File: src/rtl/vector_load_store_unit.sv
// Vector load/store unit: moves one D-element byte vector between the register file and DDR.
// LDV issues D pipelined reads (bounded outstanding); SV posts D byte writes.
module vector_load_store_unit #(
  parameter int unsigned D              = 16,
  parameter int unsigned MaxOutstanding = 4
) (
  input  logic           clk_i,
  input  logic           rst_ni,
  input  logic           start_i,
  input  logic [1:0]     op_i,
  input  logic [15:0]    addr_i,
  input  logic [D*8-1:0] vec_i,
  output logic           busy_o,
  output logic           done_o,
  output logic           err_o,
  output logic [D*8-1:0] vec_o,
  output logic           ddr_req_o,
  output logic           ddr_we_o,
  output logic [15:0]    ddr_addr_o,
  output logic [7:0]     ddr_wdata_o,
  input  logic           ddr_gnt_i,
  input  logic           ddr_rvalid_i,
  input  logic [7:0]     ddr_rdata_i
);

  localparam int unsigned CW     = $clog2(D + 1);
  localparam int unsigned IW     = (D > 1) ? $clog2(D) : 1;
  localparam int unsigned MaxEff = (MaxOutstanding < D) ? MaxOutstanding : D;
  localparam logic [CW-1:0] DCnt   = CW'(D);
  localparam logic [CW-1:0] MaxCnt = CW'(MaxEff);

  typedef enum logic [1:0] {IDLE, LOAD, STORE, FINISH} state_t;
  typedef enum logic [1:0] {OP_LDV = 2'd0, OP_SV = 2'd1} op_t;

  state_t         state;
  logic [15:0]    base_q;
  logic [D*8-1:0] vec_q;
  logic [CW-1:0]  issue_cnt, recv_cnt;
  logic [CW-1:0]  issue_nx, recv_nx, outst_nx;
  logic           gnt_acc, rv_acc;
  logic [IW-1:0]  widx, ridx;

  // Next-state counters drive the registered request so outstanding never overshoots.
  always_comb begin
    gnt_acc  = ddr_req_o & ddr_gnt_i;
    rv_acc   = (state == LOAD) && ddr_rvalid_i && (recv_cnt != issue_cnt);
    issue_nx = issue_cnt + CW'(gnt_acc);
    recv_nx  = recv_cnt + CW'(rv_acc);
    outst_nx = issue_nx - recv_nx;
    widx     = issue_nx[IW-1:0];
    ridx     = recv_cnt[IW-1:0];
  end

  always_ff @(posedge clk_i or negedge rst_ni) begin
    if (!rst_ni) begin
      state       <= IDLE;
      base_q      <= '0;
      vec_q       <= '0;
      issue_cnt   <= '0;
      recv_cnt    <= '0;
      busy_o      <= 1'b0;
      done_o      <= 1'b0;
      err_o       <= 1'b0;
      vec_o       <= '0;
      ddr_req_o   <= 1'b0;
      ddr_we_o    <= 1'b0;
      ddr_addr_o  <= '0;
      ddr_wdata_o <= '0;
    end else begin
      done_o <= 1'b0;
      err_o  <= 1'b0;
      case (state)
        IDLE: begin
          if (start_i) begin
            base_q     <= addr_i;
            vec_q      <= vec_i;
            issue_cnt  <= '0;
            recv_cnt   <= '0;
            ddr_addr_o <= addr_i;
            if (op_i == OP_LDV) begin
              state     <= LOAD;
              busy_o    <= 1'b1;
              ddr_req_o <= 1'b1;
              ddr_we_o  <= 1'b0;
            end else if (op_i == OP_SV) begin
              state       <= STORE;
              busy_o      <= 1'b1;
              ddr_req_o   <= 1'b1;
              ddr_we_o    <= 1'b1;
              ddr_wdata_o <= vec_i[7:0];
            end else begin
              state  <= FINISH;
              done_o <= 1'b1;
              err_o  <= 1'b1;
            end
          end
        end
        LOAD: begin
          issue_cnt  <= issue_nx;
          recv_cnt   <= recv_nx;
          ddr_addr_o <= base_q + 16'(issue_nx);
          if (rv_acc) vec_o[{ridx, 3'b000} +: 8] <= ddr_rdata_i;
          if (recv_nx == DCnt) begin
            state     <= FINISH;
            busy_o    <= 1'b0;
            done_o    <= 1'b1;
            ddr_req_o <= 1'b0;
          end else begin
            ddr_req_o <= (issue_nx < DCnt) && (outst_nx < MaxCnt);
          end
        end
        STORE: begin
          issue_cnt   <= issue_nx;
          ddr_addr_o  <= base_q + 16'(issue_nx);
          ddr_wdata_o <= vec_q[{widx, 3'b000} +: 8];
          if (issue_nx == DCnt) begin
            state     <= FINISH;
            busy_o    <= 1'b0;
            done_o    <= 1'b1;
            ddr_req_o <= 1'b0;
            ddr_we_o  <= 1'b0;
          end else begin
            ddr_req_o <= 1'b1;
          end
        end
        FINISH: begin
          state    <= IDLE;
          ddr_we_o <= 1'b0;
        end
        default: state <= IDLE;
      endcase
    end
  end

endmodule

File: config.mk
export PLATFORM = ihp-sg13g2
export DESIGN_NAME = vector_load_store_unit
export DESIGN_NICKNAME = d
export VERILOG_FILES = /design/src/rtl/vector_load_store_unit.sv
export SDC_FILE = /design/constraint.sdc
export NUM_CORES = 1
export LEC_CHECK = 0
export ABC_CLOCK_PERIOD_IN_PS = 1700
export BUFFER_PORTS_ARGS = -buffer_cell sg13g2_buf_2
export CORE_MARGIN = 25
export CORE_UTILIZATION = 51
export CTS_BUF_LIST = sg13g2_buf_4 sg13g2_buf_8
export CTS_CLUSTER_SIZE = 7
export DETAILED_ROUTE_END_ITERATION = 6
export HOLD_SLACK_MARGIN = 0.06
export PLACE_DENSITY = 0.77
export RECOVER_POWER = 25
export SLEW_MARGIN = 10
export SYNTH_ARGS = -nofsm -noshare
export SYNTH_HDL_FRONTEND = slang
export SYNTH_SLANG_ARGS = --single-unit
File: constraint.sdc
create_clock -name clk_i -period 1.7 [get_ports clk_i]
set_clock_uncertainty 0.1 [all_clocks]
set_input_delay 0 -clock clk_i [delete_from_list [all_inputs] [get_ports clk_i]]
set_output_delay 0 -clock clk_i [all_outputs]
set_load 0.02 [all_outputs]
==> impl_results.md <==
* Status: finished with violations
* Violated checks: setup timing
* WL per Instance at 37.3 um
* DRC Markers at 0
* Routed length on Metal2 at roughly 34,000 um
* Int Pwr at slightly below 0.02 W
* Number of port buffers at 315
* Syn_nets at around 1,300
* Starting DRT DRC Count at slightly above 700
* Area growth, synth to finish at 32.1%
* Clock group share of total power at roughly 17%
* Fin worst setup slack at -0.130 ns
* Antenna violations before repair at 0
* Synth unique cells at 33
* Critical path's largest stage delay at roughly 0.21 ns
* Final Core Density at roughly two thirds
* Initial core utilization at 51.6%
* Switching pwr at 0.00619 W
* Sequential share of power at 54.6%
* Routability Congestion at about 0.6
* PD cells at between 700 and 800 nW/um^2
* DRT Pass-1 Iters at 4
* Tot Pwr at 0.0257 W
* R2R Setup Slk at -0.13 ns
* Worst R2R Path Depth at 11
* Row cnt at 59
* Critical Path End: ddr_addr_o[15]
* Final Hold Fails at 0
* Tap cell count at 0
* Max Clk Rate at 547 MHz
* Wire length on Metal4 at roughly 2700 um
* Largest net degree at the start of global routing at 9
* Critical path arrival at 1.90 ns
* Sequential share of the synthesized area at 59.5%
* Setup Crit Path Kind: flip-flop to flip-flop
* Max_slew headroom at roughly 85%
* Family with the most delay on the worst path: compound AO/OA/AOI/OAI gates
* Die ar. at 75,500 sq um
* CP Launch Type: flip-flop
* Cts bufs inserted at 54
* Final setup fails at 17
* Overall global routing resource usage at 11.3%
* Req. time, crit path at between 1.5 and 2 ns
* Vias per cell at 6.35
* Die Wd at 275 um
* Grt total ovfl at 0
* Routed vias at 11,400
* HP Class: primary input to flip-flop
* Yosys top cell area share at just under 60%
* Top cells by area, synth: dfrbpq_1 (59%), mux2_1 (17%), mux4_1 (4.7%), o21ai_1 (3.1%), nand2_1 (3.1%)
* Critical-path cell list: nand3_1 -> buf_2 -> a21oi_2 -> a221oi_1 -> o21ai_1 -> a21oi_2 -> o21ai_1 -> buf_8 -> nand4_1 -> xor2_1 -> o21ai_1
* Clock Path Buffers at 3
* Worst path depth at 11
* First-pass GRT wire length at around 98,000 um
* Dpl hpwl at 47,100 um
* Core area at about 50,000 sq um
* Cell accounting for the most synthesized area: dfrbpq_1
* Period Utilization, post-route at 108%
* Slew @ Worst Pin at roughly 0.38 ns
* Clk slew on worst S/H paths at about 0.030 ns
* Clock root cell: buf_8
* Diode count at 0
* Yosys Warn Count at 1
* Max cap viols at 0
* Syn Inst Count at between 1,000 and 1,500
* TritonCTS clock tree: done
* Htree depth at 3
* Slew Limit Fails at 0
* CP most frequent cell: o21ai_1
* Max-fanout violation count at 0
* Routed wire length at around 67,000 um
* Worst reg2reg startpoint: ddr_req_o
* Minimum clock period at ~1.8 ns
* # IOs at roughly 320
* VDD IR max at 17,700 uV
* Share of cells above drive strength 1 at 17.9%
* Routed Antenna Nets at 0
* Layout Nets at a little under 2,000
* RR Endpoint: ddr_addr_o[15]
* Average cell area after synthesis at 23.3 sq um
* CTS sink count at ~310
* Clock Latency Late Sink at about 0.30 ns
* Worst Setup SP: ddr_req_o
* Number of synthesized register bits at 313
* CP Max Fanout at 8
* Post-route cell area at ~34,000 sq um
* RSZ-0062 raised after global routing: yes
* Vias in the first global route at approximately 12,000
* P_leak at ~1300 nW
* Slowest cell on the critical path: dfrbpq_2
* Critical Path End Type: flip-flop
* Die Y at 275 um
* Sw frac at between 20 and 25%
* Dpl cells at approximately 1,500
* Area after DPL at roughly 30,000 sq um
* Non-filler cells, final at between 1,500 and 2,000
* Mapped Area at approximately 26,000 sq um
* Worst Path Buf+Inv at 2
* Comb pwr share at approximately 28%
* Metal3 routed WL at between 20,000 and 30,000 um
[registers in the layout, indices dropped and copies added, names as in the netlist, 2 cells and up]
signal / count
ddr_wdata_o: 8
vec_o: 128
vec_q: 128
issue_cnt: 5
base_q: 16
ddr_addr_o: 16
state: 2
recv_cnt: 5
[cells in the mapped netlist]
| cell type | number |
|---|---|
| a221oi_1 | 5 |
| a21o_1 | 7 |
| nand2_1 | 109 |
| buf_8 | 6 |
| nor3_1 | 9 |
| and3_1 | 4 |
| or3_1 | 2 |
| o21ai_1 | 89 |
| a22oi_1 | 24 |
| buf_2 | 37 |
| and4_1 | 2 |
| dfrbpq_1 | 313 |
| or2_1 | 2 |
| and2_1 | 12 |
| or4_1 | 1 |
| nor2_1 | 23 |
| a21oi_2 | 3 |
| buf_1 | 42 |
| nand2b_1 | 16 |
| nand4_1 | 7 |
| nor2b_1 | 7 |
| inv_1 | 18 |
| buf_4 | 2 |
| a21oi_1 | 31 |
| mux4_1 | 32 |
| xnor2_1 | 21 |
| nand3b_1 | 2 |
| nor2_2 | 2 |
| nor4_2 | 1 |
| nor4_1 | 3 |
| mux2_1 | 243 |
| nand3_1 | 16 |
| xor2_1 | 16 |
[through the flow]
| step | TNS [ns] | worst slack, ns | hold WS (ns) |
|---|---|---|---|
| final | -0.962 | -0.130 | 0.159 |
| after global routing | -2.91 | -0.237 | 0.123 |
| after CTS | -0.0588 | -0.0383 | 0.0973 |
| after detailed placement | -1.46 | -0.0917 | 0.0770 |
| after global placement | 0 | 0.0117 | 0.0728 |
| after floorplan | 0 | 0.000845 | -0.00443 |
[power by group through the flow]
stage          clock network [W]  logic, W  registers (W)
2_1_floorplan                  0   0.00452         0.0139
3_3_place_gp                   0   0.00639         0.0140
3_5_place_dp                   0   0.00654         0.0140
4_1_cts                  0.00436   0.00703         0.0139
5_1_grt                  0.00467   0.00781         0.0142
6_report                 0.00439   0.00730         0.0141
[worst min path at each step]
stage	cells past startpoint	startpoint	slack, ns	endpoint
2_1_floorplan	0	rst_ni	-0.004	base_q[0]
3_3_place_gp	3	addr_i[1]	0.07	base_q[1]
3_5_place_dp	3	addr_i[1]	0.08	base_q[1]
4_1_cts	7	ddr_rvalid_i	0.1	recv_cnt[0]
5_1_grt	3	vec_i[14]	0.12	vec_q[14]
6_report	3	vec_i[123]	0.16	vec_q[123]
[cell type report]
class / count / area, sq um
repair buffers: 717 / 7610
clock inverters: 6 / 34.5
multi-input cells: 689 / 9630
fillers: 2104 / 15900
inverters: 18 / 99.8
clock buffers: 57 / 1340
flip-flops and latches: 313 / 15300
[worst reg2reg max path: stages, from the launching register on]
cell and delay [ns]:
dfrbpq_2 0.21, nand3_1 0.12, buf_2 0.13, a21oi_2 0.07, a221oi_1 0.09, o21ai_1 0.18, a21oi_2 0.11, o21ai_1 0.16
buf_8 0.13, nand4_1 0.15, xor2_1 0.15, o21ai_1 0.09
[metal layers]
layer / part of all wire [%] / GRT usage [%]
Metal5: 0.21 / 0.0451
Metal3: 45 / 17.9
Metal2: 51 / 27.6
Metal4: 4.0 / 0.685
[cells in the final DEF, fill, tap and decap left out, types with 9 or more instances in the layout]
master and instances:
nor3_1 9, mux4_1 32, nand2_1 99, buf_4 12
a22oi_1 24, o21ai_1 89, mux2_1 243, nand2_2 10
buf_8 81, buf_1 329, a21oi_2 12, nor2_1 21
xnor2_1 21, inv_1 22, nand2b_1 16, dfrbpq_1 307
buf_2 190, a21oi_1 22, and2_1 11, xor2_1 16
nand3_1 16, dlygate4sd3_1 158
[logic make-up (layout without fill, tap and decap cells)]
family          after synthesis  after routing  share of synthesized area (%)
flops                       313            313                           59.5
xor+xnor                     37             37                           2.08
buf+inv                     105            798                           3.53
simple gates                218            218                           7.05
mux                         275            275                           21.8
compound gates              159            159                           6.03
[what timing repair did]
item | in CTS | in global routing
hold endpoints to repair | 281 | 0
resized for setup | 25 | 33
setup buffers | 19 | 27
hold buffers | 158 | 0
pin swaps | 13 | 25
setup endpoints to repair | 61 | 147
(Power assumes the default switching activity.)
